<file path="config.mk">
export PLATFORM = ihp-sg13g2
export DESIGN_NAME = ssp_tx_fifo
export DESIGN_NICKNAME = d
export VERILOG_FILES = /design/src/rtl/ssp_pkg.sv /design/src/rtl/ssp_tx_fifo.sv
export SDC_FILE = /design/constraint.sdc
export NUM_CORES = 1
export LEC_CHECK = 0
export BUFFER_PORTS_ARGS = -buffer_cell sg13g2_buf_4
export CAP_MARGIN = 40
export CORE_MARGIN = 22
export CORE_UTILIZATION = 61
export DETAILED_ROUTE_END_ITERATION = 8
export PLACE_DENSITY = 0.93
export SYNTH_ARGS = -nofsm -noshare
export SYNTH_HDL_FRONTEND = slang
export SYNTH_SLANG_ARGS = --single-unit
export TNS_END_PERCENT = 1
</file>
<file path="constraint.sdc">
create_clock -name PCLK -period 3 [get_ports PCLK]
set_input_delay 0.15 -clock PCLK [delete_from_list [all_inputs] [get_ports PCLK]]
set_output_delay 0.15 -clock PCLK [all_outputs]
set_load 0.05 [all_outputs]
</file>
<file path="src/rtl/ssp_pkg.sv">
// Shared constants and types for the synchronous serial port FIFOs.
package ssp_pkg;

    localparam int unsigned SSP_DATA_WIDTH      = 8;
    localparam int unsigned SSP_FIFO_DEPTH      = 4;
    localparam int unsigned SSP_FIFO_ADDR_WIDTH = 2;

    typedef logic [SSP_DATA_WIDTH-1:0] ssp_byte_t;

endpackage

</file>
<file path="src/rtl/ssp_tx_fifo.sv">
// SSP transmit FIFO: buffers APB-written bytes for the serial engine.
// TXDATA is show-ahead and the transmit interrupt signals a full buffer.
module ssp_tx_fifo
    import ssp_pkg::*;
#(
    parameter int unsigned DATA_WIDTH = SSP_DATA_WIDTH,
    parameter int unsigned DEPTH      = SSP_FIFO_DEPTH,
    parameter int unsigned ADDR_WIDTH = SSP_FIFO_ADDR_WIDTH
) (
    input  logic                  PCLK,
    input  logic                  CLEAR,
    input  logic                  PSEL,
    input  logic                  PWRITE,
    input  logic [DATA_WIDTH-1:0] PWDATA,
    input  logic                  TX_POP,
    output logic [DATA_WIDTH-1:0] TXDATA,
    output logic                  TX_EMPTY,
    output logic                  TX_FULL,
    output logic                  SSPTXINTR
);

    localparam int unsigned CNT_W = ADDR_WIDTH + 1;

    logic [DATA_WIDTH-1:0] mem [DEPTH];
    logic [ADDR_WIDTH-1:0] wr_ptr;
    logic [ADDR_WIDTH-1:0] rd_ptr;
    logic [CNT_W-1:0]      count;
    logic                  wr_acc;
    logic                  rd_acc;

    // Accepts are qualified by flags decoded from registered count only.
    assign wr_acc = PSEL & PWRITE & ~TX_FULL;
    assign rd_acc = TX_POP & ~TX_EMPTY;

    always_ff @(posedge PCLK or posedge CLEAR) begin
        if (CLEAR) begin
            for (int i = 0; i < int'(DEPTH); i++) begin
                mem[i] <= '0;
            end
            wr_ptr <= '0;
            rd_ptr <= '0;
            count  <= '0;
        end else begin
            if (wr_acc) begin
                mem[wr_ptr] <= PWDATA;
                wr_ptr      <= wr_ptr + ADDR_WIDTH'(1);
            end
            if (rd_acc) begin
                rd_ptr <= rd_ptr + ADDR_WIDTH'(1);
            end
            case ({wr_acc, rd_acc})
                2'b10:   count <= count + CNT_W'(1);
                2'b01:   count <= count - CNT_W'(1);
                default: count <= count;
            endcase
        end
    end

    assign TXDATA    = mem[rd_ptr];
    assign TX_EMPTY  = (count == '0);
    assign TX_FULL   = (count == CNT_W'(DEPTH));
    assign SSPTXINTR = TX_FULL;

endmodule

</file>
<file path="ihp-sg13g2_excerpts/config.mk">
# Some lines of ihp-sg13g2/config.mk
# The design's config.mk overrides what is set with ?=.
export DONT_USE_CELLS += \
sg13g2_lgcp_1 \
sg13g2_sighold \
sg13g2_slgcp_1 \
sg13g2_dfrbp_2
export CORE_MARGIN ?= 17.5
export PLACE_DENSITY ?= 0.65
export MIN_ROUTING_LAYER    ?= Metal2
export MAX_ROUTING_LAYER    ?= Metal5
</file>
<file path="ihp-sg13g2_excerpts/tech.lef">
# Some lines of ihp-sg13g2/lef/sg13g2_tech.lef
LAYER Metal2
  TYPE ROUTING ;
  DIRECTION VERTICAL ;
  PITCH 0.48 ;
  WIDTH 0.20 ;
END Metal2
LAYER Metal3
  TYPE ROUTING ;
  DIRECTION HORIZONTAL ;
  PITCH 0.42 ;
  WIDTH 0.20 ;
END Metal3
LAYER Metal4
  TYPE ROUTING ;
  DIRECTION VERTICAL ;
  PITCH 0.48 ;
  WIDTH 0.20 ;
END Metal4
LAYER Metal5
  TYPE ROUTING ;
  DIRECTION HORIZONTAL ;
  PITCH 0.42 ;
  WIDTH 0.20 ;
END Metal5
# Some lines of ihp-sg13g2/lef/sg13g2_stdcell.lef
SITE CoreSite
  CLASS CORE ;
  SIZE 0.48 BY 3.78 ;
END CoreSite
</file>
<file path="ihp-sg13g2_excerpts/setRC.tcl">
# Some lines of ihp-sg13g2/setRC.tcl
# kohm/um and pF/um, for estimates until the routed wires are extracted.
set_layer_rc -layer Metal2 -resistance 2.53519E-03 -capacitance 1.69121E-04
set_layer_rc -layer Metal3 -resistance 1.54329E-03 -capacitance 1.82832E-04
set_layer_rc -layer Metal4 -resistance 6.31424E-04 -capacitance 1.66454E-04
set_layer_rc -layer Metal5 -resistance 6.84051E-04 -capacitance 8.57431E-05
set_wire_rc -signal -resistance 2.07259E-03 -capacitance 1.73072E-04
set_wire_rc -clock -resistance 2.48603E-03 -capacitance 1.44812E-04
</file>
<file path="ihp-sg13g2_excerpts/cells.lib">
/* An excerpt, not the whole library; the values are those that the flow read. Cells: for some kinds
   of gate, the type with the most instances after synthesis (run 1). It also covers part of the
   worst setup path after synthesis (run 1). Some of that path's arcs have their delay table, with
   only the index points near the path's slews and loads. Everything else is left out. */
/* ihp-sg13g2/lib/sg13g2_stdcell_typ_1p20V_25C.lib */
library (sg13g2_stdcell_typ_1p20V_25C) {
  delay_model : table_lookup;
  capacitive_load_unit (1,pf);
  leakage_power_unit : "1pW";
  time_unit : "1ns";
  voltage_unit : "1V";
  nom_temperature : 25;
  nom_voltage : 1.2;
  operating_conditions (sg13g2_stdcell_typ_1p20V_25C) {
    process : 1;
    temperature : 25;
    voltage : 1.2;
  }
  lu_table_template (TIMING_DELAY_7x7ds1) {
    variable_1 : input_net_transition;
    variable_2 : total_output_net_capacitance;
  }
  cell (sg13g2_buf_8) {
    area : 23.5872;
    pin (X) {
      direction : "output";
      function : "A";
      timing () {
        related_pin : "A";
        timing_sense : positive_unate;
        timing_type : combinational;
        cell_fall (TIMING_DELAY_7x7ds1) {
          index_1 ("0.0186, 0.0966, 0.174");
          index_2 ("0.001, 0.1872");
          values ( \
            "0.0630408, 0.128584", \
            "0.100198, 0.166951", \
            "0.124937, 0.193854" \
          );
        }
      }
    }
    pin (A) {
      direction : "input";
      capacitance : 0.00856578;
    }
  }
  cell (sg13g2_dfrbpq_1) {
    area : 48.9888;
    cell_leakage_power : 510.516;
    pin (Q) {
      direction : "output";
      function : "IQ";
      timing () {
        related_pin : "CLK";
        timing_sense : non_unate;
        timing_type : rising_edge;
        cell_fall (TIMING_DELAY_7x7ds1) {
          index_1 ("0.0186, 0.0966");
          index_2 ("0.001, 0.0234");
          values ( \
            "0.154285, 0.209118", \
            "0.191894, 0.246853" \
          );
        }
      }
    }
    pin (CLK) {
      direction : "input";
      capacitance : 0.00276968;
    }
    pin (D) {
      direction : "input";
      capacitance : 0.00141962;
    }
    pin (RESET_B) {
      direction : "input";
      capacitance : 0.00508666;
    }
    ff (IQ,IQN) {
      clear : "RESET_B'";
      clocked_on : "CLK";
      next_state : "D";
    }
  }
  cell (sg13g2_mux2_1) {
    area : 18.144;
    cell_leakage_power : 246.339;
    pin (X) {
      direction : "output";
      function : "(!S*A0)+(S*A1)";
    }
    pin (A0) {
      direction : "input";
      capacitance : 0.00278055;
    }
    pin (A1) {
      direction : "input";
      capacitance : 0.00288461;
    }
    pin (S) {
      direction : "input";
      capacitance : 0.00505031;
    }
  }
  cell (sg13g2_nand3b_1) {
    area : 12.7008;
    pin (Y) {
      direction : "output";
      function : "!(!A_N*B*C)";
      timing () {
        related_pin : "A_N";
        timing_sense : positive_unate;
        timing_type : combinational;
        cell_rise (TIMING_DELAY_7x7ds1) {
          index_1 ("0.3294, 0.6408, 1.263");
          index_2 ("0.001, 0.0234");
          values ( \
            "0.139806, 0.207043", \
            "0.180736, 0.252942", \
            "0.236668, 0.320865" \
          );
        }
      }
    }
    pin (A_N) {
      direction : "input";
      capacitance : 0.00222256;
    }
    pin (B) {
      direction : "input";
      capacitance : 0.00297309;
    }
    pin (C) {
      direction : "input";
      capacitance : 0.00298984;
    }
  }
  cell (sg13g2_nor3_1) {
    area : 9.072;
    pin (Y) {
      direction : "output";
      function : "!(A+B+C)";
      timing () {
        related_pin : "B";
        timing_sense : negative_unate;
        timing_type : combinational;
        cell_rise (TIMING_DELAY_7x7ds1) {
          index_1 ("0.0186, 0.0966");
          index_2 ("0.039, 0.0648");
          values ( \
            "0.406929, 0.632144", \
            "0.436026, 0.66196" \
          );
        }
      }
    }
    pin (A) {
      direction : "input";
      capacitance : 0.00301098;
    }
    pin (B) {
      direction : "input";
      capacitance : 0.00302226;
    }
    pin (C) {
      direction : "input";
      capacitance : 0.00289876;
    }
  }
  cell (sg13g2_xnor2_1) {
    area : 14.5152;
    cell_leakage_power : 194.767;
    pin (Y) {
      direction : "output";
      function : "!(A^B)";
    }
    pin (A) {
      direction : "input";
      capacitance : 0.00562179;
    }
    pin (B) {
      direction : "input";
      capacitance : 0.00508831;
    }
  }
}
</file>
# ---- Word level (Yosys, flattened, before mapping)
# Index checks and enable logic that the tools add are counted.
dict set report op_classes {
  addsub 4
  muxes 7
  n_bitwise 7
  eq_ne 3
  n_lt_le_gt_ge 3
  reduce_logical 3
}
# op n
set ops {}
lappend ops {{$bwmux 32} 1}
lappend ops {{$mux 8} 3}
lappend ops {{$bmux 8 s2} 1}
lappend ops {{$demux 8 s2} 1}
lappend ops {{$ge 3x3->1 const B} 2}
lappend ops {{$not 2->3} 2}
lappend ops {{$pmux 3 s2} 1}
lappend ops {{$add 2x1->2 const B} 2}
lappend ops {{$add 3x1->3 const B} 1}
lappend ops {{$and 1x1->1} 3}
lappend ops {{$eq 3x3->1 const B} 1}
lappend ops {{$logic_not 3->1} 1}
lappend ops {{$lt 3x1->1 const B} 1}
lappend ops {{$sub 3x1->3 const B} 1}
lappend ops {{$eq 2x1->1 const B} 1}
lappend ops {{$eq 2x2->1 const B} 1}
lappend ops {{$not 1->1} 2}
lappend ops {{$reduce_bool 2->1} 1}
lappend ops {{$logic_and 1x1->1} 1}
dict set report word_totals {
  output_inout_bits 11
  ff_bits 39
}

# ---- Logic depth before layout (Yosys ltp)
# Gate-level depths: netlist (run 1).
dict set report depth {
  depth_word 6
  mapped_depth 6
  ltp_nobuf 4
}

# ---- Least setup slack after synthesis (run 1)
# No wires, ideal clock.
dict set report synth_timing {
  path_kind {register to register}
  from {register count[1]}
  to {register rd_ptr[1]}
  period_less_slack_ns 1.211
  setup_time_ns 0.129
  arrival_time_ns 1.082
  slack_ns 1.789
  path_buffers 1
  stages_incl_launch_ff 5
  cell_sequence {dfrbpq_1 -> buf_8 -> nor3_1 -> nand3b_1 -> xnor2_1}
}
dict set report synth_via {
  elab_chain_cells 3
}
# element line_no
set synth_rtl {}
lappend synth_rtl {{start: declaration} ssp_tx_fifo.sv:27} ;# logic [CNT_W-1:0] count;
lappend synth_rtl {{start signal: assignment} ssp_tx_fifo.sv:52} ;# 2'b10: count <= count + CNT_W'(1);
lappend synth_rtl {{start signal: assignment} ssp_tx_fifo.sv:53} ;# 2'b01: count <= count - CNT_W'(1);
lappend synth_rtl {{start signal: assignment} ssp_tx_fifo.sv:54} ;# default: count <= count;
lappend synth_rtl {{$logic_not 3->1} ssp_tx_fifo.sv:60} ;# assign TX_EMPTY = (count == '0);
lappend synth_rtl {{net TX_EMPTY} ssp_tx_fifo.sv:17} ;# output logic TX_EMPTY,
lappend synth_rtl {{$not 1->1} ssp_tx_fifo.sv:33} ;# assign rd_acc = TX_POP & ~TX_EMPTY;
lappend synth_rtl {{$and 1x1->1} ssp_tx_fifo.sv:33}
lappend synth_rtl {{end signal: assignment} ssp_tx_fifo.sv:49} ;# rd_ptr <= rd_ptr + ADDR_WIDTH'(1);
lappend synth_rtl {{end: declaration} ssp_tx_fifo.sv:26} ;# logic [ADDR_WIDTH-1:0] rd_ptr;
# The timed path passes the listed nets, and every way through them passes these cells.
# A chain may end at the register's enable or synchronous reset.

# ---- Worst setup path in the final report (run 1)
dict set report layout_timing {
  from {register rd_ptr[0]}
  to {output port TXDATA[7]}
}
dict set report layout_via {
  elab_chain_cells 4
}
# element line_no
set layout_rtl {}
lappend layout_rtl {{$not 2->3 (not written as such)} ssp_tx_fifo.sv:59} ;# assign TXDATA = mem[rd_ptr];
lappend layout_rtl {{$bmux 8 s2} ssp_tx_fifo.sv:59}
lappend layout_rtl {{$mux 8 (not written as such) (2 in a row)} ssp_tx_fifo.sv:59}
lappend layout_rtl {{end: declaration} ssp_tx_fifo.sv:16} ;# output logic [DATA_WIDTH-1:0] TXDATA,
# Every way passes these cells. The select of a mux whose other input is x is not followed.

# ---- Use of the excerpt's cells after synthesis (run 1)
# cell n total_area_um2
set synth_cells_by_type {}
lappend synth_cells_by_type {dfrbpq_1 39 1910.6}
lappend synth_cells_by_type {mux2_1 32 580.6}
lappend synth_cells_by_type {xnor2_1 5 72.6}
lappend synth_cells_by_type {nand3b_1 3 38.1}
lappend synth_cells_by_type {nor3_1 3 27.2}
lappend synth_cells_by_type {buf_8 1 23.6}
lappend synth_cells_by_type {{other types (19)} 43 642.3}
lappend synth_cells_by_type {{all cells} 126 3295.0}

# ---- Slew, load and delay along the worst setup path after synthesis (run 1)
# No wires, ideal clock.
dict set report synth_path_start {
  path_kind {register to register}
  launch_clk_at_ns 0.0000
}
# cell arc edges in_slew_ns output_load_pF arc_delay_ns out_arrival_ns
set synth_arcs {}
lappend synth_arcs {dfrbpq_1 {CLK -> Q} {rise -> fall} 0.0000 0.0084 0.1635 0.1635}
lappend synth_arcs {buf_8 {A -> X} {fall -> fall} 0.0358 0.0280 0.0808 0.2442}
lappend synth_arcs {nor3_1 {B -> Y} {fall -> rise} 0.0266 0.0545 0.5455 0.7897}
lappend synth_arcs {nand3b_1 {A_N -> Y} {rise -> rise} 0.6985 0.0051 0.1994 0.9891}
lappend synth_arcs {xnor2_1 {B -> Y} {rise -> rise} 0.0748 0.0014 0.0925 1.0816}
dict set report synth_path_end {
  arrival_time_ns 1.0816
  t_required_ns 2.8708
  slack_ns 1.7892
}

==> results of run 1 <==
[cell families (layout without fill, tap and decap cells)]
logic type / after synthesis / after routing / synth area share
AOI/OAI and AO/OA: 8 / 8 / 0.0220
muxes: 40 / 40 / 0.269
and+or+nand+nor: 22 / 22 / 0.0721
xor gates and xnor gates: 5 / 5 / 0.0220
buffers and inverters: 12 / 47 / 0.0352
DFF: 39 / 39 / 0.580
[worst max-delay path by stage]
| stage | start | end | slack (ps) | cells past startpoint |
|---|---|---|---|---|
| 6_report | rd_ptr[0]$_DFFE_PP0P_ | TXDATA[7] | 1610 | 3 |
| 5_1_grt | count[0]$_DFFE_PP0P_ | mem[29]$_DFFE_PP0P_ | 1530 | 4 |
| 4_1_cts | rd_ptr[0]$_DFFE_PP0P_ | TXDATA[6] | 1590 | 3 |
| 3_5_place_dp | PWRITE | mem[29]$_DFFE_PP0P_ | 1600 | 5 |
| 3_3_place_gp | PWRITE | mem[26]$_DFFE_PP0P_ | 1600 | 5 |
| 2_1_floorplan | count[1]$_DFFE_PP0P_ | rd_ptr[1]$_DFFE_PP0P_ | 1790 | 4 |
[power by group through the flow]
stage               sequential [mW]  clock [mW]  combinational (mW)
global route                   1.16       0.239               0.775
CTS                            1.15       0.222               0.744
finish                         1.15       0.219               0.732
detailed placement             1.16           0               0.739
global placement               1.14           0               0.720
floorplan                      1.10           0               0.562
[layout make-up]
type                    count  area share
clock buffers               9      0.0349
clock inverters             1     0.00145
inverters                   3     0.00436
multi-input cells          75       0.339
flip-flops and latches     39       0.510
repair buffers             34       0.110
[routing by layer]
metal / routed length, um / track usage
Metal5: 0 / 0
Metal4: 31 / 0
Metal3: 2050 / 0.0775
Metal2: 3060 / 0.146
[critical path, cell delays in order, from the launching register on]
cell	delay (ps)
dfrbpq_1	280
buf_1	310
mux4_1	310
buf_4	110
[metrics by stage]
step / hold slack [ps] / setup slack (ps)
2_1_floorplan: 279 / 1790
3_3_place_gp: 308 / 1600
3_5_place_dp: 309 / 1600
4_1_cts: 129 / 1590
5_1_grt: 110 / 1530
6_report: 136 / 1610
[placed cells by master (no fill, tap or decap), drive strengths merged]
| cell type | n |
|---|---|
| buf | 43 |
| dfrbpq | 39 |
| mux2 | 32 |
| mux4 | 8 |
| a21oi | 5 |
| xnor2 | 5 |
| inv | 4 |
| nor3 | 3 |
| nand3b | 3 |
| nand2b | 3 |
| o21ai | 3 |
| nand3 | 2 |
| nand4 | 2 |
| nor2 | 2 |
| nand2 | 2 |
| and2 | 2 |
| and3 | 1 |
| nor4 | 1 |
| and4 | 1 |
[flip-flops by register name, summed over array words and instances (netlist names)]
name / flops
wr_ptr: 2
rd_ptr: 2
mem: 32
count: 3
==> impl_metrics.py, run 1 <==
metrics = {
    "global_routing": {
        "grt_pass1_wl_um": 8010,
        "globalRouteOverflowTotal": 0,
        "antenna_found_initial": 0,
        "grt_util_all_layers": 0.0537,
        "grt_pass1_vias": 1203,
        "grt_start_max_net_pins": 9,
    },
    "placed_design": {
        "portBuffers": 23,
        "place.gp.congestion": 0.497,
        "dpl.hpwl_um": 3940,
        "dpl.cell_count": 151,
        "placed_area_sq_um": 3610,
    },
    "pwr": {
        "seqPwrFrac": 0.547,
        "leakagePower_nw": 124,
        "clockPowerShare": 0.104,
        "p_switching_mw": 0.563,
        "switching_share": 0.268,
        "irDropWorstVdd_v": 0.00333,
        "internal_power_mw": 1.54,
        "total_power_mw": 2.10,
        "pwr-share-comb": 0.349,
        "power_density_nw_per_um2": 560,
    },
    "clock_network": {
        "clkTransAtPathRegs_ps": 40,
        "cts_tree": "built",
        "post_cts_resized": 0,
        "cts_setup_buffers": 0,
        "postCtsHoldBufs": 0,
        "numCtsBuffers": 9,
        "clk_path_buf_depth": 2,
        "cts_root_buffer": "buf_4",
        "cts_sinks": 39,
        "htreeDepth": 3,
        "clkLatencyLatePin_ps": 220,
    },
    "timing": {
        "rsz0062_at_grt": "false",
        "setup-violations-final": 0,
        "final.min_clock_period_ps": 1390,
        "fmax_mhz": 721,
        "tns_ps": 0,
        "worst_pin_slew_ps": 556,
        "fin_crit_sh": 0.462,
        "hold_violations": 0,
        "drv_fanout": 0,
        "fin_skew_ps": 4.38,
        "slew_viol_final": 0,
        "slew_headroom": 0.778,
    },
    "routing": {
        "wirelength_um": 5140,
        "vias": 1097,
        "post_drt_wl_per_cell_um": 31.9,
        "drtPass1Iterations": 4,
        "ant_nets": 0,
        "drc_errors": 0,
        "vias_per_cell": 6.81,
        "drt_iter0_drc": 32,
    },
    "worst_setup_path": {
        "arrival_ps": 1240,
        "timing.rr.end": "mem[30]$_DFFE_PP0P_",
        "worstPathMaxFanout": 6,
        "required_ps": 2850,
        "rrSetupSlack_ps": 1640,
        "r2r_start": "count[0]$_DFFE_PP0P_",
        "cp-start-kind": "flip-flop",
        "rr_worst_depth": 4,
        "worstSetupPathType": "reg2out",
        "end_kind": "primary output",
    },
    "final_layout": {
        "num-nets-final": 175,
        "area_growth_pct": 13.7,
        "drive_above_1_share": 0.224,
        "multiInputGateArea_sq_um": 1270,
        "antenna_cells": 0,
        "final_util": 0.715,
        "fill_cells": 209,
        "fin_area_sq_um": 3740,
        "stdcell_count": 161,
        "regArea_sq_um": 1910,
    },
    "floorplan": {
        "die_y_um": 117,
        "tapCellCount": 0,
        "die-width_um": 117,
        "initial_utilization": 0.629,
        "fp-row-count": 19,
        "pin_count": 24,
        "die_area_sq_um": 13800,
        "core-area_sq_um": 5240,
    },
    "logic_synthesis": {
        "synthTopCellsByCount": "dfrbpq_1 (39), mux2_1 (32), mux4_1 (8)",
        "synth_most_common_cell": "dfrbpq_1",
        "yosysWarnings": 1,
        "netlist_top_cells_area": "dfrbpq_1 (58%), mux2_1 (18%), mux4_1 (9.3%)",
        "synth-seq-cells": 39,
        "synth_ff_type": "dfrbpq_1",
        "syn_avg_cell_area_sq_um": 26.2,
        "synthesis.area_sq_um": 3290,
        "yosys.area.top_type_share": 0.580,
        "synth-seq-area-share": 0.580,
        "synth_nets": 139,
        "synth_cell_types": 25,
        "yosys.area.top_type": "dfrbpq_1",
        "synthCells": 126,
    },
    "worst_hold_path": {
        "hold-path-cell-count": 3,
        "min_from": "TX_POP",
        "min_to": "rd_ptr[1]$_DFFE_PP0P_",
        "hp-class": "in2reg",
    },
    "status": {
        "status": "completed",
    },
    "job": {
        "cap_violations": 0,
    },
}
Power figures use the tool's default switching activity.
==> inputs of run 2 (changes only) <==
- CORE_UTILIZATION: 61 -> 57
- PLACE_DENSITY: 0.93 -> 0.88
- clock period: 3 -> 1.35 ns (I/O delays scaled with it)
==> impl_metrics.py, run 2 (synthesized netlist as in run 1, its figures left out) <==
metrics = {
    "routing": {
        "dr_wl_metal4_um": 37,
        "vias": 1101,
        "wl_metal2_um": 2980,
        "post_drt_wl_per_cell_um": 31.1,
        "drtPass1Iterations": 4,
        "wirelength_um": 5160,
        "drt_iter0_drc": 39,
        "routed-wl-metal3_um": 2150,
        "ant_nets": 0,
        "vias_per_cell": 6.63,
        "drc_errors": 0,
    },
    "worst_hold_path": {
        "hold-path-cell-count": 2,
        "min_from": "PWDATA[4]",
        "min_to": "mem[20]$_DFFE_PP0P_",
        "hp-class": "in2reg",
    },
    "final_layout": {
        "regMostFlops": "mem",
        "mostFrequentLayoutCells": "dfrbpq_1 (39), mux2_1 (32), buf_4 (32)",
        "largestRegisters": "mem x32, count x3",
        "largest_reg_flops": 32,
        "layout_commonest_cell": "dfrbpq_1",
        "area_growth_pct": 15.4,
        "drive_above_1_share": 0.235,
        "num-nets-final": 180,
        "antenna_cells": 0,
    },
    "worst_setup_path": {
        "required_ps": 1280,
        "end_kind": "primary output",
        "worstPathMaxFanout": 6,
        "r2r_start": "count[0]$_DFFE_PP0P_",
        "rrSetupSlack_ps": 220,
        "arrival_ps": 1080,
        "timing.rr.end": "mem[2]$_DFFE_PP0P_",
        "cp-start-kind": "flip-flop",
        "worstSetupPathType": "reg2out",
        "rr_worst_depth": 4,
    },
    "pwr": {
        "leakagePower_nw": 133,
        "irDropWorstVdd_v": 0.00754,
        "total_power_mw": 4.67,
        "power_density_nw_per_um2": 1230,
    },
    "placed_design": {
        "place.gp.congestion": 0.481,
        "portBuffers": 23,
        "dp_slack_ps": 225,
        "dpl.hpwl_um": 3980,
    },
    "timing": {
        "rsz0062_at_grt": "false",
        "worst_pin_slew_ps": 269,
        "hold_violations": 0,
        "drv_fanout": 0,
        "fin_skew_ps": 2.13,
        "fmax_mhz": 873,
        "slew_headroom": 0.893,
        "fin_crit_sh": 0.848,
        "setup-violations-final": 0,
        "tns_ps": 0,
        "hold_ws_ps": 47.3,
        "final.min_clock_period_ps": 1150,
        "slew_viol_final": 0,
        "fin_ws_ps": 205,
    },
    "floorplan": {
        "die_area_sq_um": 14400,
        "pin_count": 24,
        "tapCellCount": 0,
        "core-area_sq_um": 5450,
        "die_y_um": 120,
        "die-width_um": 120,
        "fp-row-count": 19,
        "initial_utilization": 0.605,
    },
    "clock_network": {
        "postCtsHoldBufs": 0,
        "cts_root_buffer": "buf_4",
        "cts_sinks": 39,
        "clk_path_buf_depth": 2,
        "htreeDepth": 3,
        "clkLatencyLatePin_ps": 220,
        "cts_tree": "built",
        "cts_setup_buffers": 0,
        "numCtsBuffers": 9,
        "clkTransAtPathRegs_ps": 40,
        "post_cts_resized": 0,
    },
    "job": {
        "cap_violations": 0,
    },
    "global_routing": {
        "grt_pass1_vias": 1217,
        "grt_util_all_layers": 0.0540,
        "antenna_found_initial": 0,
        "globalRouteOverflowTotal": 0,
        "grt_start_max_net_pins": 9,
        "grt_pass1_wl_um": 8180,
    },
    "status": {
        "status": "completed",
    },
}
-- run 2: cell count changes in the layout (fill, tap and decap cells not counted) --
| cell | previous run | this run |
|---|---|---|
| buf_1 | 11 | 13 |
| buf_8 | 0 | 1 |
| buf_2 | 0 | 2 |
-- run 2: layout make-up --
type,instances,area [sq um]
Sequential cell,39,1910
Fill cell,228,1650
Multi-Input combinational cell,75,1270
Timing Repair Buffer,39,470
Clock buffer,9,131
Inverter,3,16.3
Clock inverter,1,5.44
-- run 2: routing by layer --
layer | GRT usage | vias up | part of all wire
Metal5 | 0 | - | 0
Metal4 | 0 | 0 | 0.0072
Metal3 | 0.0761 | 10 | 0.42
Metal2 | 0.150 | 510 | 0.58
Metal1 | - | 581 | -
-- run 2: worst max-delay path by stage --
stage | from | end | slack [ps]
6_report | rd_ptr[0]$_DFFE_PP0P_ | TXDATA[5] | 200
5_1_grt | rd_ptr[0]$_DFFE_PP0P_ | TXDATA[2] | 140
4_1_cts | rd_ptr[0]$_DFFE_PP0P_ | TXDATA[5] | 190
3_5_place_dp | PWRITE | mem[7]$_DFFE_PP0P_ | 220
2_1_floorplan | count[1]$_DFFE_PP0P_ | rd_ptr[1]$_DFFE_PP0P_ | 140
3_3_place_gp | PWRITE | mem[3]$_DFFE_PP0P_ | 280
-- run 2: report_power, final --
group          internal [mW]  switching (mW)
Clock                  0.246           0.243
Sequential              2.31           0.243
Combinational          0.879           0.745
-- run 2: per-stage QoR --
step	util	instances	cell area (sq um)
global placement	0.673	156	3670
floorplan	-	126	3290
CTS	0.698	166	3800
global route	0.698	166	3800
finish	0.698	166	3800
detailed placement	0.673	156	3670
-- run 2: critical path, cell delays in order (launching register included) --
cell and delay (ps):
dfrbpq_1 350, buf_8 170, mux4_1 230, buf_4 110
==> inputs of run 3 (changes only) <==
- clock period: 1.35 -> 1.1 ns (I/O delays scaled with it)
==> impl_metrics.py, run 3 (synthesized netlist as in run 1, its figures left out) <==
metrics = {
    "status": {
        "status": "completed",
    },
    "pwr": {
        "internal_power_mw": 4.23,
        "pwr-share-comb": 0.354,
        "power_density_nw_per_um2": 1490,
        "seqPwrFrac": 0.540,
        "clockPowerShare": 0.106,
        "p_switching_mw": 1.53,
        "leakagePower_nw": 130,
        "irDropWorstVdd_v": 0.00868,
        "switching_share": 0.266,
    },
    "routing": {
        "drtPass1Iterations": 4,
        "wirelength_um": 5120,
        "vias": 1123,
        "vias_per_cell": 6.61,
        "post_drt_wl_per_cell_um": 30.1,
        "wl_metal2_um": 2900,
        "dr_wl_metal4_um": 22,
        "ant_nets": 0,
        "routed-wl-metal3_um": 2200,
        "drc_errors": 0,
        "drt_iter0_drc": 49,
    },
    "placed_design": {
        "dpl.hpwl_um": 3970,
        "portBuffers": 23,
        "dpl.cell_count": 160,
        "place.gp.congestion": 0.495,
    },
    "worst_setup_path": {
        "cp-startpoint": "rd_ptr[0]$_DFFE_PP0P_",
        "required_ps": 1040,
        "arrival_ps": 950,
        "rr_worst_depth": 5,
        "worstPathMaxFanout": 5,
        "endpoint": "TXDATA[2]",
        "timing.rr.end": "mem[12]$_DFFE_PP0P_",
        "cp-start-kind": "flip-flop",
        "worstSetupPathType": "reg2out",
        "end_kind": "primary output",
        "r2r_start": "count[0]$_DFFE_PP0P_",
        "rrSetupSlack_ps": 110,
    },
    "global_routing": {
        "antenna_found_initial": 0,
        "globalRouteOverflowTotal": 0,
        "grt_pass1_wl_um": 8090,
        "grt_start_max_net_pins": 9,
        "grt_pass1_vias": 1269,
        "grt_util_all_layers": 0.0521,
    },
    "floorplan": {
        "die_area_sq_um": 14400,
        "initial_utilization": 0.605,
        "tapCellCount": 0,
        "fp-row-count": 19,
        "pin_count": 24,
        "die-width_um": 120,
        "die_y_um": 120,
        "core-area_sq_um": 5450,
    },
    "timing": {
        "hold_violations": 0,
        "drv_fanout": 0,
        "fin_crit_sh": 0.911,
        "fin_skew_ps": 3.58,
        "worst_pin_slew_ps": 213,
        "tns_ps": 0,
        "slew_viol_final": 0,
        "rsz0062_at_grt": "false",
        "slew_headroom": 0.915,
        "final.min_clock_period_ps": 1000,
        "fmax_mhz": 998,
        "setup-violations-final": 0,
    },
    "final_layout": {
        "mostFrequentLayoutCells": "dfrbpq_1 (38), buf_4 (33), mux2_1 (32)",
        "num-nets-final": 184,
        "stdcell_count": 170,
        "drive_above_1_share": 0.271,
        "largest_reg_flops": 32,
        "layout_commonest_cell": "dfrbpq_1",
        "area_growth_pct": 17.0,
        "antenna_cells": 0,
        "fill_cells": 230,
        "regMostFlops": "mem",
        "largestRegisters": "mem x32, count x3",
    },
    "clock_network": {
        "clk_path_buf_depth": 2,
        "clkTransAtPathRegs_ps": 40,
        "htreeDepth": 3,
        "cts_sinks": 39,
        "cts_root_buffer": "buf_4",
        "cts_setup_buffers": 0,
        "cts_tree": "built",
        "clkLatencyLatePin_ps": 210,
        "numCtsBuffers": 9,
        "postCtsHoldBufs": 0,
    },
    "worst_hold_path": {
        "hp-class": "in2reg",
    },
    "job": {
        "cap_violations": 0,
    },
}
==> run 3: cell types whose count changed in the layout (fill, tap and decap cells not counted) <==
cell | previous run | this run
buf_2 | 2 | 4
a21oi_1 | 5 | 4
a21oi_2 | 0 | 1
and3_1 | 1 | 0
and3_2 | 0 | 1
buf_1 | 13 | 14
buf_4 | 32 | 33
dfrbpq_1 | 39 | 38
dfrbpq_2 | 0 | 1
nor3_1 | 3 | 2
nor3_2 | 0 | 1
==> run 3: metal layers <==
layer,share of wire,track usage
Metal2,0.57,0.132
Metal3,0.43,0.0831
Metal4,0.0043,0
Metal5,0,0
==> run 3: area by class of cell <==
class / count / area (sq um) / area share
clock inverter: 1 / 5.44 / 0.00141
multi-input combinational: 75 / 1280 / 0.332
clock buffer: 9 / 131 / 0.0339
inverter: 3 / 16.3 / 0.00424
timing repair buffer: 43 / 510 / 0.132
sequential: 39 / 1910 / 0.496
==> run 3: critical path, cell delays in order, from the launching register on <==
cell and delay (ps):
dfrbpq_2 230, buf_4 140, mux4_1 240, buf_4 110
==> run 3: how the worst min path moves through the flow <==
stage,cells past startpoint,startpoint,to,slack (ps)
2_1_floorplan,1,PWDATA[0],mem[0]$_DFFE_PP0P_,180
3_3_place_gp,2,PWDATA[1],mem[1]$_DFFE_PP0P_,260
3_5_place_dp,2,PWDATA[3],mem[19]$_DFFE_PP0P_,260
4_1_cts,2,PWDATA[3],mem[27]$_DFFE_PP0P_,30
5_1_grt,2,PWDATA[4],mem[4]$_DFFE_PP0P_,20
6_report,2,PWDATA[3],mem[19]$_DFFE_PP0P_,40
==> run 3: per-stage QoR <==
| stage | power, mW | setup WS, ps | util | area [sq um] | hold WS [ps] |
|---|---|---|---|---|---|
| after global placement | 5.11 | 77.2 | 0.680 | 3710 | 260 |
| after CTS | 5.81 | 4.60 | 0.707 | 3850 | 32.5 |
| after floorplan | 4.54 | -53.7 | - | 3300 | 184 |
| after detailed placement | 5.18 | 16.9 | 0.680 | 3710 | 264 |
| after global routing | 5.99 | 48.0 | 0.708 | 3860 | 23.8 |
| final | 5.76 | 98.3 | 0.708 | 3860 | 42.0 |
==> run 3: power by group through the flow <==
stage / combinational (mW) / sequential [mW] / clock (mW)
after floorplan: 1.54 / 3.01 / 0
after global placement: 2.01 / 3.10 / 0
after detailed placement: 2.05 / 3.13 / 0
after CTS: 2.07 / 3.11 / 0.623
after global routing: 2.16 / 3.17 / 0.666
final: 2.04 / 3.11 / 0.608
==> run 3: timing repair <==
action | CTS | global route
pin swaps | 0 | 0
gates resized for setup | 2 | 3
setup endpoints to repair | 4 | 22
